## src/rtl/neocore_pkg.sv

```systemverilog
// Shared fetch-path types and widths for the neocore front end.
package neocore_pkg;

  localparam int unsigned PC_W            = 32;
  localparam int unsigned CNT_W           = 32;
  localparam int unsigned FETCH_BYTES_DEF = 4;

  typedef enum logic {
    RS_RUN,
    RS_PEND
  } redirect_state_e;

endpackage

```

## src/rtl/fetch_pc_gen.sv

```systemverilog
// Fetch PC register: sequential increment after each completed fetch, or load on redirect.
module fetch_pc_gen
  import neocore_pkg::*;
#(
  parameter logic [PC_W-1:0] RESET_PC    = '0,
  parameter int unsigned     FETCH_BYTES = FETCH_BYTES_DEF
) (
  input  logic            clk_i,
  input  logic            rst_i,
  input  logic            load_i,
  input  logic [PC_W-1:0] load_pc_i,
  input  logic            inc_i,
  output logic [PC_W-1:0] pc_o
);

  localparam logic [PC_W-1:0] PC_INC = PC_W'(FETCH_BYTES);

  logic [PC_W-1:0] pc_q;
  logic [PC_W-1:0] pc_d;

  // Redirect load has priority; the add wraps naturally modulo 2^32.
  always_comb begin
    pc_d = pc_q;
    if (load_i) begin
      pc_d = load_pc_i;
    end else if (inc_i) begin
      pc_d = pc_q + PC_INC;
    end
  end

  always_ff @(posedge clk_i) begin
    if (rst_i) begin
      pc_q <= RESET_PC;
    end else begin
      pc_q <= pc_d;
    end
  end

  assign pc_o = pc_q;

endmodule

```

## src/rtl/fetch_redirect_unit.sv

```systemverilog
// Fetch redirect: owns the fetch handshake, flushes on taken branches, parks redirects behind outstanding fetches.
// Optional taken-redirect counter enabled by NEOCORE_REDIRECT_STATS_EN.
module fetch_redirect_unit
  import neocore_pkg::*;
#(
  parameter logic [PC_W-1:0] RESET_PC    = 32'h0000_0000,
  parameter int unsigned     FETCH_BYTES = FETCH_BYTES_DEF
) (
  input  logic             clk,
  input  logic             rst,
  input  logic             resolve_valid,
  input  logic             branch_taken,
  input  logic [PC_W-1:0]  branch_pc,
  input  logic             stall_in,
  output logic             fetch_req,
  output logic [PC_W-1:0]  fetch_pc,
  input  logic             fetch_ack,
  output logic             fetch_discard,
  output logic             flush_o,
  output logic [CNT_W-1:0] redirect_count
);

  redirect_state_e state_q, state_d;
  logic            fetch_req_q, fetch_req_d;
  logic            flush_q, flush_d;
  logic [PC_W-1:0] pend_pc_q, pend_pc_d;
  logic            pc_load, pc_inc;
  logic [PC_W-1:0] pc_load_val;
  logic            discard_c;
  logic            taken, done;

  assign taken = resolve_valid && branch_taken;
  assign done  = fetch_req_q && fetch_ack;

  fetch_pc_gen #(
    .RESET_PC   (RESET_PC),
    .FETCH_BYTES(FETCH_BYTES)
  ) u_pc_gen (
    .clk_i    (clk),
    .rst_i    (rst),
    .load_i   (pc_load),
    .load_pc_i(pc_load_val),
    .inc_i    (pc_inc),
    .pc_o     (fetch_pc)
  );

  always_comb begin
    state_d     = state_q;
    fetch_req_d = fetch_req_q;
    flush_d     = taken;
    pend_pc_d   = pend_pc_q;
    pc_load     = 1'b0;
    pc_load_val = branch_pc;
    pc_inc      = 1'b0;
    discard_c   = 1'b0;
    case (state_q)
      RS_RUN: begin
        if (taken) begin
          if (!fetch_req_q || fetch_ack) begin
            pc_load     = 1'b1;
            fetch_req_d = !stall_in;
            discard_c   = done;
          end else begin
            // Request in flight keeps its address; target waits for the ack.
            pend_pc_d = branch_pc;
            state_d   = RS_PEND;
          end
        end else if (done) begin
          pc_inc      = 1'b1;
          fetch_req_d = !stall_in;
        end else if (!fetch_req_q) begin
          fetch_req_d = !stall_in;
        end
      end
      RS_PEND: begin
        if (done) begin
          discard_c   = 1'b1;
          pc_load     = 1'b1;
          pc_load_val = taken ? branch_pc : pend_pc_q;
          state_d     = RS_RUN;
          fetch_req_d = !stall_in;
        end else if (taken) begin
          pend_pc_d = branch_pc;
        end
      end
    endcase
  end

  always_ff @(posedge clk) begin
    if (rst) begin
      state_q     <= RS_RUN;
      fetch_req_q <= 1'b0;
      flush_q     <= 1'b0;
      pend_pc_q   <= '0;
    end else begin
      state_q     <= state_d;
      fetch_req_q <= fetch_req_d;
      flush_q     <= flush_d;
      pend_pc_q   <= pend_pc_d;
    end
  end

  assign fetch_req     = fetch_req_q;
  assign flush_o       = flush_q;
  assign fetch_discard = discard_c;

`ifdef NEOCORE_REDIRECT_STATS_EN
  logic [CNT_W-1:0] count_q;

  always_ff @(posedge clk) begin
    if (rst) begin
      count_q <= '0;
    end else if (taken && (count_q != '1)) begin
      count_q <= count_q + CNT_W'(1);
    end
  end

  assign redirect_count = count_q;
`else
  assign redirect_count = '0;
`endif

endmodule
```

## config.mk

```make
export PLATFORM = asap7
export DESIGN_NAME = fetch_redirect_unit
export DESIGN_NICKNAME = d
export VERILOG_FILES = /design/src/rtl/neocore_pkg.sv /design/src/rtl/fetch_pc_gen.sv /design/src/rtl/fetch_redirect_unit.sv
export SDC_FILE = /design/constraint.sdc
export NUM_CORES = 1
export LEC_CHECK = 0
export ABC_AREA = 1
export BUFFER_PORTS_ARGS = -buffer_cell BUFx2_ASAP7_75t_R
export CORE_ASPECT_RATIO = 0.75
export CORE_MARGIN = 1
export CORE_UTILIZATION = 58
export CORNER = BC
export DETAILED_ROUTE_END_ITERATION = 8
export PLACE_DENSITY = 0.8
export SETUP_SLACK_MARGIN = 2.0
export SLEW_MARGIN = 20
export SYNTH_ARGS = -nofsm -noshare
export SYNTH_HDL_FRONTEND = slang
export SYNTH_SLANG_ARGS = --single-unit
```

## constraint.sdc

```tcl
# times in ps, capacitances in fF
create_clock -name clk -period 400 [get_ports clk]
set_input_delay 0 -clock clk [delete_from_list [all_inputs] [get_ports clk]]
set_output_delay 0 -clock clk [all_outputs]
set_load 1 [all_outputs]
```

==> results of run 1 <==
[synth_stat cells]
master,count
BUFx12f,1
INVx2,4
AOI211x1,1
BUFx3,10
NAND2x1,88
AND2x4,2
BUFx2,59
NOR2x2,3
NOR2x1,69
TIELOx1,1
NAND2x2,3
NOR3x1,1
OR4x1,11
AO21x1,91
OR3x1,3
BUFx4f,1
DFFHQNx1,67
OA21x2,41
AND3x1,24
BUFx6f,2
NAND3x1,17
OAI21x1,32
INVx4,2
OAI22x1,1
AOI21x1,80
AND3x2,2
XOR2x2,1
INVx1,68
AND2x2,6
[worst paths after layout]
path,startpoint,to,cells after the start
setup reg to reg,fetch_req,u_pc_gen.pc_o[30],6
hold reg to reg,pend_pc_q[17],pend_pc_q[17],1
hold / removal,branch_pc[14],u_pc_gen.pc_o[14],6
setup / recovery,fetch_req,u_pc_gen.pc_o[30],6
[metrics by stage]
step | util [%] | worst slack (ps) | hold WS [ps]
floorplan | - | 203 | 11.6
global route | 67.4 | 114 | 0.474
finish | 67.4 | 121 | 0.520
global placement | 61.9 | 126 | 25.7
detailed placement | 61.9 | 123 | 25.8
CTS | 67.4 | 127 | 0.0197
[power by group]
| part | switching, mW | leakage (nW) | internal, mW | total, mW |
|---|---|---|---|---|
| sequential | 0.0229 | 10.9 | 0.274 | 0.297 |
| clock | 0.0910 | 1.45 | 0.108 | 0.199 |
| combinational | 0.104 | 36.4 | 0.0829 | 0.187 |
[area by class of cell]
cell class	instances	area share [%]
multi-input cells	476	55.1
well taps	72	2.42
clock buffers	16	2.12
tie cells	32	1.62
repair buffers	146	12.3
flip-flops and latches	67	22.6
inverters	74	3.90
[registers in the layout (all words and copies together), names as in the netlist]
name / flops
fetch_req: 1
flush_o: 1
pend_pc_q: 32
state_q: 1
u_pc_gen.pc_o: 32
[worst max-delay path, stage by stage (launching register included)]
cell,delay [ps]
DFFHQNx1,51
NOR2x1,17
AO21x1,37
AO21x2,62
BUFx3,49
AO21x1,28
AOI21x1,10
[cell families (layout without fill, tap and decap cells)]
group	Yosys count	in the layout	share of synthesized area, %
AND/OR/NAND/NOR	229	229	28.8
buffers and inverters	147	236	12.1
other	1	32	0.0572
AO/OA/AOI/OAI	246	246	33.4
flip-flops	67	67	25.5
XOR/XNOR	1	1	0.210
[per-layer routing]
| layer | vias up | GRT usage [%] | part of all wire, % |
|---|---|---|---|
| M1 | 2443 | - | - |
| M2 | 3296 | 28.2 | 36 |
| M3 | 470 | 24.3 | 47 |
| M4 | 74 | 3.61 | 13 |
| M5 | 0 | 3.66 | 4.2 |
| M6 | 0 | 0 | 0 |
| M7 | - | 0 | 0 |
[timing repair]
action,4_1_cts,5_1_grt
gates resized for setup,0,0
hold endpoints to repair,56,0
hold buffers,72,0
==> metrics.csv, run 1 <==
metric;value;unit
run_status;complete, no violations;
critPathKind;reg -> reg;
finClkSkew;3.16;ps
regArea;19.5;um2
core;129;um2
cts.sinks;67;
diodes;0;
totalWireLength;1.78;mm
path_max_fanout;31;
m3WireLength;830;um
synth.yosys.seq_area_share;25.5;%
ys_warn_count;1;
routabilityCongestion;0.600;
crit_arrival;316;ps
yosys.area.top_type;DFFHQNx1;
max_freq;3.59;GHz
die-area;182;um2
drc;0;
htree_levels;3;
die_x;15.3;um
post_dp_cell_area;79.5;um2
initial_core_util;59.5;%
overflow;0;
num_rows;36;
ys_seq_elements;67;
wl_m2;642;um
post-place-cells;795;
synthTopCellsByArea;DFFHQNx1 (26%), AOI21x1 (12%), AO21x1 (10%);
power.density;7880;mW/mm2
numCtsBuffers;9;
p_total;0.683;mW
ys_types;29;
wl_m4;226;um
root_buffer;BUFx4;
grt_setup_unrepaired;false;
cts.clk_slew.worst_paths;16;ps
crit_path_end_kind;register;
hold_class;in -> reg;
grt_pass1_wl;2.84;mm
syn_area;76.5;um2
fill_cells;711;
via_per_inst;7.12;
boundaryPins;105;
ctsLongestPathBuffers;2;
setup_tns;0;ps
r2r_slack;121;ps
final_cell_mix;BUFx2 (147), AO21x1 (90), NAND2x1 (88), AOI21x1 (80), NOR2x1 (69);
final-setup-viol-count;0;
stdcell_count;883;
die_h;11.9;um
final_cell_area;86.6;um2
firstDrtPassIters;4;
worst_pin_slew;168;ps
cts_tree;built;
multi_input_area;47.7;um2
slew_viol_final;0;
vias;6283;
hold_viol;0;
grt_pass1_vias;5990;
synth.avg_cell_area;0.111;um2
ant_nets;0;
max_slew_margin;47.6;%
drt_iter0_markers;103;
port_buffers;72;
insertion_delay;48;ps
gr-usage-all-layers;12.3;%
critPathLaunchType;register;
nNetsFinal;844;
areaGrowthSynthToFinish;13.2;%
final_common_cell;BUFx2;
synth_top_area_share;25.5;%
peakVddDrop;2.53;mV
fin_crit;279;ps
cap_violations;0;
syn_inst;691;
timing.critical_path.required;438;ps
post-cts-setup-buffer-count;0;
p_leak;48.8;nW
routedWlPerCell;2.01;um
hpwl;1.27;mm
min_period_over_period;69.6;%
grt_max_degree;51;
drive_gt1_share;28.0;%
No activity file was read; power rests on OpenSTA's default activity.
==> run 2: changes to the inputs <==
--- a/config.mk
+++ b/config.mk
@@ -9,10 +9,10 @@
 export BUFFER_PORTS_ARGS = -buffer_cell BUFx2_ASAP7_75t_R
 export CORE_ASPECT_RATIO = 0.75
 export CORE_MARGIN = 1
-export CORE_UTILIZATION = 58
+export CORE_UTILIZATION = 52
 export CORNER = BC
 export DETAILED_ROUTE_END_ITERATION = 8
-export PLACE_DENSITY = 0.8
+export PLACE_DENSITY = 0.76
 export SETUP_SLACK_MARGIN = 2.0
 export SLEW_MARGIN = 20
 export SYNTH_ARGS = -nofsm -noshare
==> constraint.sdc (replaced) <==
# times in ps, capacitances in fF
create_clock -name clk -period 231 [get_ports clk]
set_input_delay 0 -clock clk [delete_from_list [all_inputs] [get_ports clk]]
set_output_delay 0 -clock clk [all_outputs]
set_load 1 [all_outputs]
==> run 2 against run 1 <==
Net effect: first-iteration DRC count decreased by 1.9%; clock-buffer cell count down 2; non-clock buffer count grew 18; highest routed layer unchanged; via count up 0.62%; critical path depth unchanged.
==> metrics.csv, run 2 (synthesized netlist as in run 1, its figures left out) <==
metric;value;unit
run_status;complete, no violations;
power.share.clock;29.7;%
nNetsFinal;862;
multi_input_area;47.7;um2
core;143;um2
stdcell_count;903;
cts.sinks;67;
insertion_delay;47;ps
critPathKind;reg -> reg;
root_buffer;BUFx4;
m3WireLength;834;um
critPathLaunchType;register;
overflow;0;
p_sw_share;31.4;%
initial_core_util;53.5;%
utilization;62.0;%
slew_viol_final;0;
hold_viol;0;
wl_m2;676;um
hold_class;in -> reg;
routedWlPerCell;1.96;um
numCtsBuffers;9;
cap_violations;0;
areaGrowthSynthToFinish;15.9;%
worst_pin_slew;118;ps
drt_iter0_markers;101;
setup_tns;0;ps
path_max_fanout;23;
p_total;1.20;mW
peakVddDrop;4.16;mV
post_dp_cell_area;81.7;um2
die_x;16.0;um
final_common_cell;BUFx2;
finClkSkew;2.91;ps
final-setup-viol-count;0;
grt_setup_unrepaired;false;
grt_pass1_wl;2.84;mm
boundaryPins;105;
ant_nets;0;
ctsLongestPathBuffers;2;
final_cell_mix;BUFx2 (142), AO21x1 (90), NAND2x1 (88), AOI21x1 (80), NOR2x1 (69);
drive_gt1_share;29.4;%
cts_tree;built;
min_period_over_period;91.1;%
die_h;12.5;um
port_buffers;72;
crit_arrival;249;ps
fill_cells;800;
p_switching;0.377;mW
hpwl;1.32;mm
max_slew_margin;63.0;%
firstDrtPassIters;4;
drc;0;
htree_levels;3;
fin_crit;210;ps
final_cell_area;88.7;um2
grt_pass1_vias;6074;
p_comb_share;27.6;%
p_int;0.822;mW
max_freq;4.75;GHz
cts.clk_slew.worst_paths;15;ps
via_per_inst;7.00;
p_leak;51.1;nW
regArea;19.5;um2
routabilityCongestion;0.585;
totalWireLength;1.77;mm
post-place-cells;819;
power_frac_seq;42.7;%
timing.critical_path.required;270;ps
vias;6322;
crit_path_end_kind;register;
wl_m4;198;um
power.density;13500;mW/mm2
num_rows;38;
diodes;0;
grt_max_degree;50;
gr-usage-all-layers;11.0;%
die-area;200;um2
[run 2: layout make-up]
type	count	share of cell area, %
clock buffer	14	2.09
inverter	74	3.82
multi-input combinational	476	53.8
sequential	67	22.0
tap	76	2.50
tie	32	1.58
timing repair buffer	164	14.2
[run 2: timing repair]
action | 4_1_cts | 5_1_grt
gates resized for setup | 0 | 0
setup buffers | 0 | 0
endpoints found under the hold margin | 56 | 1
hold buffers | 69 | 1
[run 2: through the flow]
stage	setup slack, ps	hold WS, ps
floorplan	34.0	11.6
global placement	26.5	26.4
detailed placement	20.0	26.1
CTS	23.7	0.0936
global route	14.8	0.257
finish	20.6	0.833
[run 2: path summary, 6_finish.rpt]
check	startpoint	endpoint	slack [ps]	cells after the start
setup / recovery	fetch_req	u_pc_gen.pc_o[30]	21	6
hold / removal	branch_pc[14]	u_pc_gen.pc_o[14]	0.8	6
setup reg to reg	fetch_req	u_pc_gen.pc_o[30]	21	6
hold reg to reg	pend_pc_q[13]	pend_pc_q[13]	36	1
[run 2: power groups by stage]
stage / sequential [mW] / combinational (mW) / clock [mW]
after floorplan: 0.520 / 0.254 / 0
after global placement: 0.526 / 0.301 / 0
after detailed placement: 0.527 / 0.304 / 0
after CTS: 0.512 / 0.330 / 0.357
after global routing: 0.514 / 0.346 / 0.370
final: 0.512 / 0.332 / 0.356
[run 2: worst max-delay path, cell delays in order (launching register included)]
cell and delay, ps:
DFFHQNx1 51, NOR2x1 16, AO21x1 32, AO21x2 36, BUFx6f 25, AO21x1 24, AOI21x1 9
[run 2: metal layers]
metal | part of all wire, % | track usage, %
M4 | 11 | 3.11
M7 | 0 | 0
M3 | 47 | 22.1
M6 | 0 | 0
M5 | 3.7 | 2.97
M2 | 38 | 25.2
==> run 3: changes to the inputs <==
--- a/config.mk
+++ b/config.mk
@@ -9,10 +9,10 @@
 export BUFFER_PORTS_ARGS = -buffer_cell BUFx2_ASAP7_75t_R
 export CORE_ASPECT_RATIO = 0.75
 export CORE_MARGIN = 1
-export CORE_UTILIZATION = 52
+export CORE_UTILIZATION = 58
 export CORNER = BC
 export DETAILED_ROUTE_END_ITERATION = 8
-export PLACE_DENSITY = 0.76
+export PLACE_DENSITY = 0.8
 export SETUP_SLACK_MARGIN = 2.0
 export SLEW_MARGIN = 20
 export SYNTH_ARGS = -nofsm -noshare
==> constraint.sdc (replaced) <==
# times in ps, capacitances in fF
create_clock -name clk -period 220 [get_ports clk]
set_input_delay 0 -clock clk [delete_from_list [all_inputs] [get_ports clk]]
set_output_delay 0 -clock clk [all_outputs]
set_load 1 [all_outputs]
==> run 3 against run 2 <==
Net effect: cell count up 0.78%; flip-flop and latch count unchanged; maximum frequency up 2.9%.
==> metrics.csv, run 3 (synthesized netlist as in run 1, its figures left out) <==
metric;value;unit
hold_class;in -> reg;
diodes;0;
gr-usage-all-layers;12.8;%
num_rows;36;
overflow;0;
critPathKind;reg -> reg;
grt_max_degree;50;
power_frac_seq;40.1;%
cts.clk_slew.worst_paths;19;ps
root_buffer;BUFx4;
via_per_inst;7.12;
cap_violations;0;
core;129;um2
whs_path_depth;6;
initial_core_util;59.5;%
drc;0;
port_buffers;72;
slew_viol_final;0;
p_leak;52.5;nW
routedWlPerCell;2.04;um
p_int;0.913;mW
die-area;182;um2
peakVddDrop;5.23;mV
ant_nets;0;
cts_tree;built;
grt_pass1_vias;6258;
crit_start;u_pc_gen.pc_o[2];
max_freq;4.89;GHz
ctsLongestPathBuffers;2;
vias;6477;
path_max_fanout;6;
grt_setup_unrepaired;false;
r2r_start;u_pc_gen.pc_o[2];
drt_iter0_markers;89;
regArea;19.5;um2
critical_path.top_delay_family;simple AND/OR/NAND/NOR gates;
crit_path_end_kind;register;
setup_tns;0;ps
p_comb_share;26.5;%
crit_arrival;245;ps
power.density;14900;mW/mm2
rr_endpoint;u_pc_gen.pc_o[20];
grt_pass1_wl;2.96;mm
endpoint;u_pc_gen.pc_o[20];
worst_pin_slew;115;ps
power.share.clock;33.4;%
totalWireLength;1.86;mm
hpwl;1.35;mm
multi_input_area;47.7;um2
die_x;15.3;um
critPathLaunchType;register;
nNetsFinal;871;
p_total;1.34;mW
max_slew_margin;64.0;%
cp.depth;7;
firstDrtPassIters;4;
finClkSkew;3.12;ps
numCtsBuffers;9;
p_switching;0.425;mW
insertion_delay;48;ps
min_period_over_period;93.0;%
path_buf_inv;0;
crit_chain;NOR2x2, NAND2x1, NOR2x1, NAND2x1, OA21x2, NAND2x1, AOI21x1;
slowest_stage;DFFHQNx1;
final_common_cell;BUFx2;
r2r_slack;15;ps
drive_gt1_share;30.3;%
areaGrowthSynthToFinish;17.5;%
hold_viol;0;
die_h;11.9;um
worst-r2r-cell-count;7;
timing.critical_path.required;260;ps
slowest_delay;50;ps
final-setup-viol-count;0;
final_cell_mix;BUFx2 (146), AO21x1 (90), NAND2x1 (88), AOI21x1 (80), NOR2x1 (69);
boundaryPins;105;
fin_crit;205;ps
cts.sinks;67;
crit_path_frequent_cell;NAND2x1;
run_status;complete, no violations;
p_sw_share;31.8;%
worstHoldStart;branch_pc[0];
fill_cells;680;
routabilityCongestion;0.580;
htree_levels;3;
[run 3: changes by cell type in the layout (fill, tap and decap cells not counted)]
cell    before  now
BUFx12       3    1
BUFx2      142  146
BUFx24       0    2
BUFx3       17   20
BUFx4f       2    0
BUFx6f       5    7
INVx3        0    4
[run 3: repair_timing]
item,4_1_cts,5_1_grt
hold buffers,72,2
gates resized for setup,0,0
setup buffers,0,0
endpoints found under the hold margin,56,2
[run 3: area by class of cell]
class                   count  share of cell area, %
clock buffers              12                   2.26
clock inverters             4                  0.325
inverters                  74                   3.76
multi-input cells         476                   53.1
flip-flops and latches     67                   21.7
well taps                  72                   2.34
tie cells                  32                   1.56
repair buffers            173                   14.9
[run 3: how the worst min path moves through the flow]
| stage | end | slack, ps |
|---|---|---|
| 5_1_grt | u_pc_gen.pc_o[0] | 2 |
| 6_report | u_pc_gen.pc_o[0] | 1 |
| 2_1_floorplan | fetch_req | 12 |
| 3_5_place_dp | fetch_req | 26 |
| 4_1_cts | u_pc_gen.pc_o[1] | 0.3 |
| 3_3_place_gp | fetch_req | 26 |
[run 3: stage by stage]
step                cells  hold slack (ps)  setup slack [ps]  util [%]  cell area, um2
CTS                   908            0.297              18.0      69.8            89.7
finish                910             1.02              15.5      69.9            89.9
floorplan             722             11.6              23.0         -            77.9
detailed placement    820             26.1              16.0      63.9            82.1
global route          910             1.76              9.59      69.9            89.9
global placement      820             25.9              19.7      63.9            82.1
[run 3: power by group through the flow]
stage	sequential, mW	combinational [mW]	clock [mW]
after floorplan	0.547	0.266	0
after detailed placement	0.554	0.322	0
final	0.537	0.354	0.447
after global placement	0.553	0.319	0
after global routing	0.539	0.370	0.460
after CTS	0.537	0.351	0.446
[run 3: tightest hold or removal path, stage by stage]
cell	delay, ps
BUFx2	10
BUFx2	14
NOR2x1	7
AO21x1	10
AO21x1	14
AOI21x1	7
[run 3: per-layer routing]
metal | share of wire, % | vias to the layer above | GRT usage, % | routed length [um]
M6 | 0.32 | 0 | 0 | 6
M1 | - | 2497 | - | -
M7 | 0 | - | 0 | 0
M5 | 4.7 | 2 | 4.09 | 88
M3 | 47 | 516 | 25.4 | 871
M2 | 35 | 3369 | 28.9 | 643
M4 | 13 | 93 | 4.03 | 247
